$ cat src/rtl/fetch_pkg.sv
// fetch_pkg: fetch-stage state encoding and IF/ID register layout shared with decode.
package fetch_pkg;
  typedef enum logic [1:0] {FETCH, DROP, HELD} fetch_state_e;
  localparam int IFID_W = 64;
  localparam int INSTR_LSB = 32;
  localparam int PC_LSB = 0;
  localparam logic [31:0] NOP_WORD = 32'h0000_0000;
  function automatic logic [IFID_W-1:0] ifid_pack(input logic [31:0] instr, input logic [31:0] pc);
    ifid_pack = '0;
    ifid_pack[INSTR_LSB +: 32] = instr;
    ifid_pack[PC_LSB +: 32] = pc;
  endfunction
endpackage

$ cat src/rtl/fetch_if.sv
// fetch_if: instruction-memory req/ack port between fetch (master) and imem (slave).
interface fetch_if;
  logic imem_req;
  logic [31:0] imem_addr;
  logic imem_ack;
  logic [31:0] imem_rdata;
  modport master (output imem_req, imem_addr, input imem_ack, imem_rdata);
  modport slave (input imem_req, imem_addr, output imem_ack, imem_rdata);
endinterface

$ cat src/rtl/fetch_hold_buffer.sv
// fetch_hold_buffer: parks one fetched word while decode stalls; load wins over clear.
module fetch_hold_buffer (
  input  logic clk,
  input  logic rst,
  input  logic load,
  input  logic clear,
  input  logic [31:0] din,
  output logic [31:0] dout,
  output logic valid
);
  logic [31:0] data_q, data_d;
  logic valid_q, valid_d;
  always_comb begin
    data_d = load ? din : (clear ? '0 : data_q);
    valid_d = load || (valid_q && !clear);
  end
  always_ff @(posedge clk) begin
    if (rst) begin
      data_q <= '0;
      valid_q <= 1'b0;
    end else begin
      data_q <= data_d;
      valid_q <= valid_d;
    end
  end
  assign dout = data_q;
  assign valid = valid_q;
endmodule

$ cat src/rtl/fetch_stage.sv
// fetch_stage: owns the PC, runs the imem req/ack FSM and fills IFIDReg for decode.
// FETCH_PERF_CNT_EN adds saturating perf_fetched/perf_stalls counters.
module fetch_stage
  import fetch_pkg::*;
#(
  parameter logic [31:0] RESET_PC = 32'h0000_0000,
  parameter logic [31:0] NOP_INSTR = NOP_WORD
) (
  input  logic clk,
  input  logic rst,
  input  logic pcHOLD,
  input  logic BranchControlSignal,
  input  logic [31:0] BranchTarget,
  fetch_if.master imem,
  output logic [IFID_W-1:0] IFIDReg,
  output logic fetch_stall
`ifdef FETCH_PERF_CNT_EN
  ,
  output logic [31:0] perf_fetched,
  output logic [31:0] perf_stalls
`endif
);
  localparam logic [IFID_W-1:0] BUBBLE = ifid_pack(NOP_INSTR, 32'h0);
  fetch_state_e state_q, state_d;
  logic [31:0] pc_q, pc_d, redir_q, redir_d, pc4, tgt, buf_dout;
  logic [IFID_W-1:0] ifid_q, ifid_d;
  logic req_q, req_d, ack, load_en, buf_load, buf_clear, buf_valid;
  assign pc4 = pc_q + 32'd4;
  assign tgt = BranchTarget & ~32'h3;
  // the cycle right after reset has no request outstanding, so an ack then is ignored
  assign ack = imem.imem_ack && req_q;
  fetch_hold_buffer u_buf (
    .clk(clk), .rst(rst), .load(buf_load), .clear(buf_clear),
    .din(imem.imem_rdata), .dout(buf_dout), .valid(buf_valid)
  );
  always_comb begin
    state_d = state_q;
    pc_d = pc_q;
    redir_d = redir_q;
    ifid_d = ifid_q;
    load_en = 1'b0;
    buf_load = 1'b0;
    buf_clear = 1'b0;
    case (state_q)
      FETCH: begin
        if (BranchControlSignal) begin
          ifid_d = BUBBLE;
          pc_d = ack ? tgt : pc_q;
          redir_d = ack ? redir_q : tgt;
          state_d = ack ? FETCH : DROP;
        end else if (ack && pcHOLD) begin
          buf_load = 1'b1;
          state_d = HELD;
        end else if (ack) begin
          ifid_d = ifid_pack(imem.imem_rdata, pc4);
          pc_d = pc4;
          load_en = 1'b1;
        end else if (!pcHOLD) begin
          ifid_d = BUBBLE;
        end
      end
      DROP: begin
        ifid_d = BUBBLE;
        redir_d = BranchControlSignal ? tgt : redir_q;
        if (ack) begin
          pc_d = BranchControlSignal ? tgt : redir_q;
          state_d = FETCH;
        end
      end
      HELD: begin
        if (BranchControlSignal) begin
          buf_clear = 1'b1;
          pc_d = tgt;
          ifid_d = BUBBLE;
          state_d = FETCH;
        end else if (!pcHOLD && buf_valid) begin
          buf_clear = 1'b1;
          ifid_d = ifid_pack(buf_dout, pc4);
          pc_d = pc4;
          load_en = 1'b1;
          state_d = FETCH;
        end
      end
      default: state_d = FETCH;
    endcase
    req_d = state_d != HELD;
  end
  always_ff @(posedge clk) begin
    if (rst) begin
      state_q <= FETCH;
      pc_q <= RESET_PC;
      redir_q <= '0;
      ifid_q <= BUBBLE;
      req_q <= 1'b0;
    end else begin
      state_q <= state_d;
      pc_q <= pc_d;
      redir_q <= redir_d;
      ifid_q <= ifid_d;
      req_q <= req_d;
    end
  end
  assign imem.imem_req = req_q;
  assign imem.imem_addr = pc_q;
  assign IFIDReg = ifid_q;
  assign fetch_stall = rst || !load_en;
`ifdef FETCH_PERF_CNT_EN
  logic [31:0] fetched_q, fetched_d, stalls_q, stalls_d;
  always_comb begin
    fetched_d = fetched_q + {31'b0, load_en && !(&fetched_q)};
    stalls_d = stalls_q + {31'b0, fetch_stall && !(&stalls_q)};
  end
  always_ff @(posedge clk) begin
    if (rst) begin
      fetched_q <= '0;
      stalls_q <= '0;
    end else begin
      fetched_q <= fetched_d;
      stalls_q <= stalls_d;
    end
  end
  assign perf_fetched = fetched_q;
  assign perf_stalls = stalls_q;
`endif
endmodule
$ cat src/flat_wrapper.sv
// flat-port wrapper written by rule: the top's interface ports become plain ports
module fetch_stage_flat import fetch_pkg::*;
#(
  parameter logic [31:0] RESET_PC = 32'h0000_0000,
  parameter logic [31:0] NOP_INSTR = NOP_WORD
)
  (clk, rst, pcHOLD, BranchControlSignal, BranchTarget, IFIDReg, fetch_stall, imem_imem_req, imem_imem_addr, imem_imem_ack, imem_imem_rdata);
  fetch_if imem_i ();
  input  logic clk;
  input  logic rst;
  input  logic pcHOLD;
  input  logic BranchControlSignal;
  input  logic [31:0] BranchTarget;
  output logic [IFID_W-1:0] IFIDReg;
  output logic fetch_stall;
  output wire logic [$bits(imem_i.imem_req)-1:0] imem_imem_req;
  output wire logic [$bits(imem_i.imem_addr)-1:0] imem_imem_addr;
  input wire logic [$bits(imem_i.imem_ack)-1:0] imem_imem_ack;
  input wire logic [$bits(imem_i.imem_rdata)-1:0] imem_imem_rdata;
  assign imem_imem_req = imem_i.imem_req;
  assign imem_imem_addr = imem_i.imem_addr;
  assign imem_i.imem_ack = imem_imem_ack;
  assign imem_i.imem_rdata = imem_imem_rdata;
  fetch_stage #(.RESET_PC(RESET_PC), .NOP_INSTR(NOP_INSTR)) u_core (.clk(clk), .rst(rst), .pcHOLD(pcHOLD), .BranchControlSignal(BranchControlSignal), .BranchTarget(BranchTarget), .imem(imem_i), .IFIDReg(IFIDReg), .fetch_stall(fetch_stall));
endmodule
$ cat config.mk
export PLATFORM = asap7
export DESIGN_NAME = fetch_stage_flat
export DESIGN_NICKNAME = d
export VERILOG_FILES = /design/src/rtl/fetch_pkg.sv /design/src/rtl/fetch_if.sv /design/src/rtl/fetch_hold_buffer.sv /design/src/rtl/fetch_stage.sv /design/src/flat_wrapper.sv
export SDC_FILE = /design/constraint.sdc
export NUM_CORES = 1
export LEC_CHECK = 0
export ABC_CLOCK_PERIOD_IN_PS = 690
export BUFFER_PORTS_ARGS = -buffer_cell BUFx2_ASAP7_75t_R
export CAP_MARGIN = 30
export CORE_MARGIN = 1.5
export CORE_UTILIZATION = 55
export CORNER = TC
export CTS_BUF_LIST = BUFx4_ASAP7_75t_R BUFx8_ASAP7_75t_R
export DETAILED_ROUTE_END_ITERATION = 16
export PLACE_DENSITY = 0.89
export SYNTH_ARGS = -nofsm -noshare
export SYNTH_HDL_FRONTEND = slang
export SYNTH_SLANG_ARGS = --single-unit
$ cat constraint.sdc
# times in ps, capacitances in fF
create_clock -name clk -period 690 [get_ports clk]
set_input_delay 103.5 -clock clk [delete_from_list [all_inputs] [get_ports clk]]
set_output_delay 103.5 -clock clk [all_outputs]
set_load 5 [all_outputs]
Word-level counts from Yosys, hierarchy flattened. Cells that the tools add are included.

Register bits after elaboration: 164. Input port bits: 69. Word-level logic and storage cells: 73. Output and inout bits: 98.

Reduce and logical (&&, ||, !) cells: 16. $add $sub $neg: 1. Equality and inequality tests: 10. Muxes and demuxes: 39.

Operators by type and width (count): $mux 32 (12); $mux 64 (6); $pmux 64 s3 (1); $pmux 32 s3 (1); $pmux 32 s2 (1); $add 32x3->32 const B (1); $mux 1 (11); $mux 2 (5); $ne 2x2->1 const B (3); $pmux 2 s3 (1); $reduce_and 5->1 (1); $logic_and 1x1->1 (4); $ne 2x1->1 const B (2); $ne 4x3->1 const B (1); $reduce_and 4->1 (1); $reduce_bool 2->1 (2); $logic_not 1->1 (3); $ne 3x2->1 const B (1); $ne 3x3->1 const B (1); $reduce_and 3->1 (1); $reduce_bool 3->1 (1); $eq 2x1->1 const B (1); $eq 2x2->1 const B (1); $logic_not 2->1 (1); 2 further kinds (3).

Logic depth before layout (Yosys ltp). Gate-level depths: netlist of the first run.

Depth in word-level cells: 8. Depth in mapped cells: 8. Mapped depth without buffers: 5.

Hierarchy. From an unflattened synthesis of the first run, not the netlist that was laid out.

Cells, all modules: 994. Area total of the unflattened synthesis: 124.178 um^2.

Modules (own cells, without submodules): fetch_stage (cells each 847, sequential area each 38.200 um^2, times used 1, area an instance 104.466 um^2); fetch_hold_buffer (cells each 147, sequential area each 9.623 um^2, times used 1, area an instance 19.712 um^2).

Worst setup path before layout of the first run. No wires, ideal clock.

Kind: reg2out. Start: register u_core.state_q[1]. End: output fetch_stall. Cell stages (with the launch flop): 8. Path buffers: 2. Arrival time: 233.9 ps. Slack: 352.6 ps. Data required time: 586.5 ps. Cells stage by stage: DFFHQNx1 > BUFx2 > INVx2 > BUFx2 > NAND2x1 > AND5x1 > AND2x2 > INVx1.

Longest elaborated chain between the ends: 4. Elaborated cells on any way between the ends: 5. Those cells by class: eq/ne: 1; mux: 1; reduce/logical: 3.

RTL lines: from (decl) (RTL line fetch_stage.sv:24) `fetch_state_e state_q, state_d;`; from (signal assigned) (RTL line fetch_stage.sv:96) `state_q <= state_d;`; $eq 2x2->1 or $logic_not 2->1 (tied branches) (RTL line fetch_stage.sv:44) `case (state_q)`; $pmux 1 s2 * (RTL line fetch_stage.sv:44); $logic_not 1->1 * (RTL line fetch_stage.sv:106) `assign fetch_stall = rst || !load_en;`; $logic_or 1x1->1 * (RTL line fetch_stage.sv:106); to (decl) (RTL line flat_wrapper.sv:15) `output logic fetch_stall;`.

Every way passes the cells marked *; elsewhere a longest branch is shown, timed or not.

Worst setup path after layout of the first run. Ends and elaborated chain as after synthesis.

==> results of run 1 <==
final cells by class:
cell class	instances	area (um^2)
Clock buffer	19	3.18
Clock inverter	13	1.63
Fill cell	1088	80.3
Inverter	154	6.81
Multi-Input combinational cell	550	61.8
Sequential cell	164	47.8
Tap cell	108	3.15
Timing Repair Buffer	171	12.6
worst max-delay path by stage:
stage | from | to | slack (ps) | cells past startpoint
finish | u_core.state_q[1]$_SDFF_PP0_ | fetch_stall | 191 | 6
CTS | u_core.state_q[1]$_SDFF_PP0_ | fetch_stall | 193 | 6
detailed placement | BranchControlSignal | u_core.u_buf.dout[18]$_SDFFE_PP0P_ | 199 | 7
floorplan | u_core.state_q[1]$_SDFF_PP0_ | fetch_stall | 353 | 7
global placement | BranchControlSignal | u_core.u_buf.dout[18]$_SDFFE_PP0P_ | 203 | 7
global route | u_core.state_q[1]$_SDFF_PP0_ | fetch_stall | 175 | 6
flip-flops by register name (all words and copies together), names as in the netlist:
signal                 count
u_core.IFIDReg            64
u_core.imem.imem_addr     32
u_core.redir_q            32
u_core.u_buf.dout         32
u_core.state_q             2
u_core.imem.imem_req       1
u_core.u_buf.valid         1
where the power goes:
part | leakage, uW | internal [uW] | total, uW | switching [uW]
clock network | 0.00576 | 98.0 | 212 | 114
logic | 0.0745 | 44.8 | 108 | 63.3
registers | 0.0365 | 299 | 314 | 15.4
critical path: cells and delay by family, from the launching register on:
kind | cells | cell delay (ps)
and+or+nand+nor | 2 | 114
DFF | 1 | 82
AOI/OAI and AO/OA | 1 | 33
buffers and inverters | 3 | 83
per-stage QoR:
step                      power, uW  utilization
after floorplan                 411            -
after global placement          431        0.608
after detailed placement        433        0.608
after CTS                       636        0.631
after global routing            650        0.631
final                           635        0.631
layer usage:
layer	wire, um	vias to the layer above	GRT usage
M7	0	-	0
M6	0	0	0
M5	89	0	0.0264
M4	335	95	0.0318
M3	1210	658	0.183
M2	1010	4807	0.240
M1	-	3501	-
cells in the mapped netlist (all sizes together) (2+ instances only):
cell type,count,area share
AND2,59,0.042
AND3,17,0.012
AND4,4,0.0033
AO21,13,0.0092
AO211,2,0.0038
AO22,3,0.0032
AO221,13,0.015
AO32,12,0.011
AO33,4,0.0047
AOI21,11,0.010
AOI211,42,0.060
AOI22,2,0.0024
AOI221,7,0.012
BUF,84,0.054
DFFHQN,164,0.39
INV,154,0.055
NAND2,90,0.064
NOR2,21,0.015
OA21,17,0.014
OA211,92,0.087
OAI21,14,0.013
OAI22,40,0.047
OR2,14,0.010
OR3,27,0.019
OR4,34,0.028
OR5,2,0.0019
XNOR2,6,0.0078
cells by family after synthesis:
| group | share of synthesized area |
|---|---|
| compound gates | 0.294 |
| xor+xnor | 0.00912 |
| buf+inv | 0.109 |
| flops | 0.389 |
| simple gates | 0.199 |
==> impl_metrics.py, run 1 <==
metrics = {
    "timing": {
        "tns_ps": 0,
        "tightest_slew_ps": 237,
        "hold_viol_final": 0,
        "slew_viol_final": 0,
        "period_minus_slack_ps": 499,
        "fin_crit_sh": 0.723,
        "final-setup-viol-count": 0,
        "fmax_ghz": 2.00,
        "maxSlewHeadroom": 0.259,
        "skew_ps": 5.85,
        "setup_ws_ps": 191,
        "whs_ps": 53.5,
        "rsz0062_at_grt": "no",
    },
    "clock_network": {
        "clk_path_buf_depth": 2,
        "cts_setup_buffers": 0,
        "path_clk_slew_ps": 22,
        "clkLatencyLatePin_ps": 80,
        "cts.htree.levels": 4,
        "cts_inserted_buffers": 17,
        "cts.repair.resized": 0,
        "clock-sinks": 164,
        "cts_tree": "done",
        "cts.root.buffer_cell": "BUFx4",
        "holdBufCountCts": 0,
    },
    "die": {
        "coreArea_um2": 217,
        "fp.dieW_um": 18.0,
        "initial_core_util": 0.566,
        "rows": 54,
        "ioPinCount": 167,
        "fp.dieH_um": 18.0,
        "die_area_um2": 322,
    },
    "place": {
        "numPortBuffers": 164,
        "gp_congestion": 0.541,
        "dp_hpwl_um": 1840,
        "placed_cells": 1147,
        "placed_area_um2": 132,
        "pre_cts_slack_ps": 199,
    },
    "critical_path": {
        "critical_path.max_fanout": 14,
        "crit_type": "reg -> out",
        "crit_slowest_cell": "DFFHQNx1",
        "r2r_setup_slack_ps": 269,
        "worstSetupEndpointType": "output pin",
        "cp-start-kind": "register",
        "crit_arrival_ps": 395,
        "critPathRequiredTime_ps": 587,
        "cpPeakStageDelay_ps": 82,
        "worstRegToRegCells": 6,
        "regToRegEndpoint": "u_core.redir_q[29]$_SDFFE_PP0P_",
        "r2r_start": "u_core.state_q[0]$_SDFF_PP0_",
        "crit_path_cell_trace": "INVx2 > AO21x1 > AND5x1 > AND2x2 > INVx1 > BUFx2",
    },
    "pwr": {
        "leakagePower_uw": 0.117,
        "power_density_nw_per_um2": 4630,
        "peakVddDrop_mv": 1.61,
    },
    "synthesis": {
        "seq_area_frac_synth": 0.389,
        "syn_avg_cell_area_um2": 0.129,
        "synth_area_um2": 123,
        "synth_cell_types": 37,
        "async_flop_share": 0,
        "synth_cells": 952,
        "ys.flop_type": "DFFHQNx1",
        "ys_warn_count": 1,
        "synth_nets": 1021,
        "yosys_register_bits": 164,
    },
    "final_layout": {
        "area.growth.synth_to_final_pct": 11.4,
        "diodes": 0,
        "final_design_area_no_fill_um2": 137,
        "drive_above_1_share": 0.377,
        "mostFrequentLayoutCells": "164 x BUFx2, 164 x DFFHQNx1, 151 x INVx1",
        "fin_cells": 1179,
        "finalNetCount": 1127,
    },
    "drt": {
        "drt_pass1_iterations": 4,
        "wl_per_cell_um": 2.24,
        "vias_per_cell": 7.69,
        "drt_iter0_drc": 283,
        "antenna_left": 0,
        "route.detailed.drc": 0,
        "via_count": 9061,
        "routed_wl_um": 2640,
    },
    "grt": {
        "grt_pass1_vias": 8045,
        "grt_max_degree": 72,
        "grt_pass1_wl_um": 4190,
        "overflow": 0,
        "grt_usage": 0.0983,
    },
    "job": {
        "drv_cap": 0,
    },
    "min_path": {
        "holdPathStages": 2,
        "hold_start": "BranchTarget[25]",
        "holdPathEnd": "u_core.redir_q[25]$_SDFFE_PP0P_",
        "min_path_type": "in -> reg",
    },
    "run_status": {
        "outcome": "finished clean",
    },
}
Power figures use the tool's default switching activity.
==> inputs of run 2 (changes only) <==
- ABC_AREA: unset -> 1
- ABC_CLOCK_PERIOD_IN_PS: 690 -> 470
- PLACE_DENSITY: 0.89 -> 0.88
- clock period: 690 -> 470 ps (I/O delays scaled with it)
==> impl_metrics.py, run 2 <==
metrics = {
    "run_status": {
        "outcome": "finished clean",
    },
    "final_layout": {
        "fin_cells": 1346,
        "mostFrequentLayoutCells": "204 x INVx1, 164 x DFFHQNx1, 163 x BUFx2",
        "layout_commonest_cell": "INVx1",
        "finalNetCount": 1288,
        "drive_above_1_share": 0.321,
        "largest_reg_flops": 64,
        "regArea_um2": 47.8,
        "diodes": 0,
        "area.growth.synth_to_final_pct": 13.0,
        "multi_input_area_um2": 70.1,
        "nFillCells": 1177,
    },
    "critical_path": {
        "cp-start-kind": "register",
        "cpLargestDelayFamily": "flip-flops",
        "critical_path.max_fanout": 7,
        "crit_type": "reg -> out",
        "cp-startpoint": "u_core.state_q[1]$_SDFF_PP0_",
        "crit_slowest_cell": "DFFHQNx1",
        "r2r_start": "u_core.state_q[1]$_SDFF_PP0_",
        "cpPeakStageDelay_ps": 82,
        "crit_buf_inv": 2,
        "worstSetupEndpointType": "output pin",
        "crit_arrival_ps": 304,
        "critPathRequiredTime_ps": 400,
        "crit_path_cell_trace": "INVx2 > NAND2x2 > NOR2x2 > AO32x1 > NAND2x1 > BUFx2",
    },
    "timing": {
        "fmax_ghz": 2.67,
        "whs_ps": 20.8,
        "rsz0062_at_grt": "no",
        "hold_viol_final": 0,
        "skew_ps": 6.24,
        "fin_crit_sh": 0.796,
        "tns_ps": 0,
        "period_minus_slack_ps": 374,
        "tightest_slew_ps": 215,
        "final-setup-viol-count": 0,
        "slew_viol_final": 0,
        "maxSlewHeadroom": 0.329,
    },
    "die": {
        "die_area_um2": 345,
        "rows": 57,
        "fp.dieH_um": 18.6,
        "fp.dieW_um": 18.6,
        "coreArea_um2": 239,
        "initial_core_util": 0.558,
        "ioPinCount": 167,
    },
    "pwr": {
        "power_uw": 990,
        "leakagePower_uw": 0.127,
        "peakVddDrop_mv": 2.70,
        "power_density_nw_per_um2": 6560,
    },
    "synthesis": {
        "synth.area.top_cells": "DFFHQNx1 36%, AOI21x1 8.2%, OA21x2 7.9%, INVx1 6.7%, AO22x1 5.6%",
        "ys_top_cells_by_count": "206 x INVx1, 164 x DFFHQNx1, 104 x OA21x2",
        "ys.flop_type": "DFFHQNx1",
        "yosys_register_bits": 164,
        "synth_cells": 1096,
        "synth_cell_types": 34,
        "synth_nets": 1165,
        "synthDominantCellAreaShare": 0.358,
        "ys_warn_count": 1,
        "synth_area_um2": 134,
        "async_flop_share": 0,
        "synth_top_area_cell": "DFFHQNx1",
        "syn_avg_cell_area_um2": 0.122,
        "synth.most_common_cell": "INVx1",
        "seq_area_frac_synth": 0.358,
    },
    "drt": {
        "wl_per_cell_um": 2.04,
        "drt_pass1_iterations": 4,
        "routed_wl_um": 2750,
        "via_count": 9444,
        "antenna_left": 0,
        "vias_per_cell": 7.02,
        "drt_iter0_drc": 230,
        "route.detailed.drc": 0,
    },
    "clock_network": {
        "clock-sinks": 164,
        "path_clk_slew_ps": 22,
        "clkLatencyLatePin_ps": 81,
        "clk_path_buf_depth": 2,
        "cts.repair.resized": 0,
        "cts_setup_buffers": 0,
        "cts_tree": "done",
        "holdBufCountCts": 0,
        "cts.root.buffer_cell": "BUFx4",
        "cts.htree.levels": 4,
        "cts_inserted_buffers": 17,
    },
    "grt": {
        "grtUsagem3": 0.178,
        "overflow": 0,
        "m2_usage": 0.235,
        "grt_pass1_vias": 8494,
        "grt_usage": 0.0960,
        "busiest_layer": "M2",
        "grt_pass1_wl_um": 4320,
        "grt_max_degree": 74,
        "use_m4": 0.0318,
    },
    "job": {
        "drv_cap": 0,
    },
    "place": {
        "placed_cells": 1314,
        "gp_congestion": 0.548,
        "dp_hpwl_um": 2010,
        "numPortBuffers": 164,
    },
    "min_path": {
        "hold_start": "BranchTarget[6]",
        "min_path_type": "in -> reg",
    },
}
==> run 2: cell count changes after synthesis, moves of 15 or more <==
cell / change
AO21x1: +30
AO22x1: +54
AOI211x1: -39
AOI21x1: +83
BUFx2: -19
INVx1: +54
NAND2x2: +15
NAND3x1: +34
NOR2x1: +60
OA211x2: -88
OA21x2: +87
OR3x1: -25
OR4x1: -32
==> run 2: final timing paths <==
kind,end,slack [ps],cells past startpoint
setup / recovery,fetch_stall,96,6
hold / removal,u_core.redir_q[6]$_SDFFE_PP0P_,21,2
setup reg to reg,u_core.IFIDReg[11]$_SDFFE_PP0P_,113,8
hold reg to reg,u_core.redir_q[22]$_SDFFE_PP0P_,67,2
==> run 2: kinds of logic after synthesis <==
logic type,count (synthesis),share of synthesized area
buffers and inverters,284,0.117
AOI/OAI and AO/OA,355,0.305
DFF,164,0.358
and+or+nand+nor,293,0.220
==> run 2: power breakdown <==
group,switching (uW),total [uW],internal [uW]
registers,19.1,458,439
logic,114,184,70.4
clock network,199,347,148
total,332,990,657
==> run 2: cell type report <==
cell class                      instances  area share
Tap cell                              114      0.0220
Inverter                              211      0.0620
Sequential cell                       164       0.317
Timing Repair Buffer                  177      0.0888
Clock inverter                         15      0.0270
Clock buffer                           17      0.0192
Multi-Input combinational cell        648       0.464
==> run 2: per-layer routing <==
metal	wire length [um]	share of wire	vias to the layer above
M1	-	-	3780
M7	0	0	-
M6	0	0	0
M4	290	0.11	105
M5	102	0.037	0
M2	1110	0.40	5010
M3	1250	0.45	549
==> run 2: stage by stage <==
stage	area, um^2	worst slack [ps]	util
6_report	151	95.7	0.631
2_1_floorplan	134	184	-
3_5_place_dp	144	89.9	0.602
3_3_place_gp	144	92.8	0.602
5_1_grt	151	82.6	0.631
4_1_cts	151	93.0	0.631
==> inputs of run 3 (changes only) <==
- ABC_CLOCK_PERIOD_IN_PS: 470 -> 370
- clock period: 470 -> 370 ps (I/O delays scaled with it)
==> impl_metrics.py, run 3 (synthesis results as in run 2) <==
metrics = {
    "final_layout": {
        "finalNetCount": 1299,
        "final_design_area_no_fill_um2": 152,
        "fin_cells": 1357,
        "diodes": 0,
        "layout_commonest_cell": "INVx1",
        "drive_above_1_share": 0.327,
        "area.growth.synth_to_final_pct": 13.6,
        "mostFrequentLayoutCells": "204 x INVx1, 164 x DFFHQNx1, 163 x BUFx2",
        "largest_reg_flops": 64,
    },
    "grt": {
        "grt_pass1_vias": 8731,
        "overflow": 0,
        "grt_usage": 0.0979,
        "grt_pass1_wl_um": 4440,
        "grt_max_degree": 94,
    },
    "drt": {
        "antenna_left": 0,
        "routed_wl_um": 2800,
        "drt-m2-wl_um": 1090,
        "drt_iter0_drc": 258,
        "wl_m4_um": 330,
        "via_count": 9567,
        "route.detailed.drc": 0,
        "wl_m3_um": 1260,
        "wl_per_cell_um": 2.06,
        "drt_pass1_iterations": 4,
        "vias_per_cell": 7.05,
    },
    "critical_path": {
        "cp-start-kind": "register",
        "crit_type": "reg -> out",
        "crit_slowest_cell": "DFFHQNx1",
        "worstSetupEndpointType": "output pin",
        "cpLargestDelayFamily": "flip-flops",
        "crit_arrival_ps": 289,
        "crit_buf_inv": 1,
        "cpPeakStageDelay_ps": 80,
        "critPathRequiredTime_ps": 315,
        "crit_path_cell_trace": "NAND2x2 > NOR2x2 > AO32x1 > NAND2x1 > BUFx2",
        "critical_path.max_fanout": 7,
    },
    "pwr": {
        "peakVddDrop_mv": 3.03,
        "power_density_nw_per_um2": 8200,
        "leakagePower_uw": 0.130,
        "power_uw": 1240,
    },
    "clock_network": {
        "cts.htree.levels": 4,
        "cts_inserted_buffers": 17,
        "cts.root.buffer_cell": "BUFx4",
        "cts_setup_buffers": 0,
        "cts.repair.resized": 0,
        "cts_tree": "done",
        "clock-sinks": 164,
        "clkLatencyLatePin_ps": 81,
        "clk_path_buf_depth": 2,
        "holdBufCountCts": 0,
        "path_clk_slew_ps": 21,
    },
    "timing": {
        "maxSlewHeadroom": 0.171,
        "fmax_ghz": 2.90,
        "slew_viol_final": 0,
        "setup_ws_ps": 25.3,
        "hold_viol_final": 0,
        "fin_crit_sh": 0.932,
        "final-setup-viol-count": 0,
        "period_minus_slack_ps": 345,
        "tns_ps": 0,
        "tightest_slew_ps": 265,
        "skew_ps": 6.39,
        "rsz0062_at_grt": "no",
    },
    "place": {
        "placed_cells": 1325,
        "numPortBuffers": 164,
        "placed_area_um2": 145,
        "dp_hpwl_um": 2020,
        "pre_cts_slack_ps": 49.6,
        "gp_congestion": 0.556,
    },
    "die": {
        "ioPinCount": 167,
        "fp.dieH_um": 18.6,
        "die_area_um2": 345,
        "rows": 57,
        "initial_core_util": 0.558,
        "coreArea_um2": 239,
        "fp.dieW_um": 18.6,
    },
    "run_status": {
        "outcome": "finished clean",
    },
    "min_path": {
        "min_path_type": "in -> reg",
    },
    "job": {
        "drv_cap": 0,
    },
}
==> run 3: power by group <==
part	switching (uW)	internal (uW)	leakage [uW]
clock network	242	182	0.00637
logic	145	93.4	0.0869
registers	24.4	558	0.0365
total	411	834	0.130
==> run 3: final timing paths <==
check                           cells past startpoint                         endpoint  slack [ps]                             from
worst max-delay path                                5                      fetch_stall          25     u_core.state_q[0]$_SDFF_PP0_
worst min register to register                      2  u_core.redir_q[30]$_SDFFE_PP0P_          66  u_core.redir_q[30]$_SDFFE_PP0P_
worst max register to register                      9  u_core.IFIDReg[11]$_SDFFE_PP0P_          37     u_core.state_q[0]$_SDFF_PP0_
worst min-delay path                                2   u_core.redir_q[6]$_SDFFE_PP0P_           6                  BranchTarget[6]
==> run 3: layer usage <==
metal / share of wire / vias up / track usage
M7: 0 / - / 0
M6: 0 / 0 / 0
M5: 0.043 / 0 / 0.0304
M4: 0.12 / 112 / 0.0305
M3: 0.45 / 663 / 0.180
M2: 0.39 / 4990 / 0.240
M1: - / 3802 / -
==> run 3: cell type report <==
cell class | instances | area [um^2]
multi-input cells | 648 | 70.1
repair buffers | 188 | 14.8
flip-flops and latches | 164 | 47.8
fillers | 1182 | 87.6
inverters | 211 | 9.36
well taps | 114 | 3.32
clock buffers | 17 | 2.90
clock inverters | 15 | 3.44
==> run 3: worst register-to-register path, stage delays in order, from the launching register on <==
cell	delay, ps
DFFHQNx1	80
NAND2x2	31
NOR2x2	20
NAND2x2	20
NAND2x1	11
AO21x2	52
BUFx6f	42
BUFx3	37
NAND2x1	16
AOI21x1	13
==> run 3: through the flow <==
| step | util | hold slack [ps] |
|---|---|---|
| 2_1_floorplan | - | 65.4 |
| 3_3_place_gp | 0.608 | 66.3 |
| 3_5_place_dp | 0.608 | 66.5 |
| 4_1_cts | 0.634 | 4.39 |
| 5_1_grt | 0.634 | 0.976 |
| 6_report | 0.634 | 5.76 |
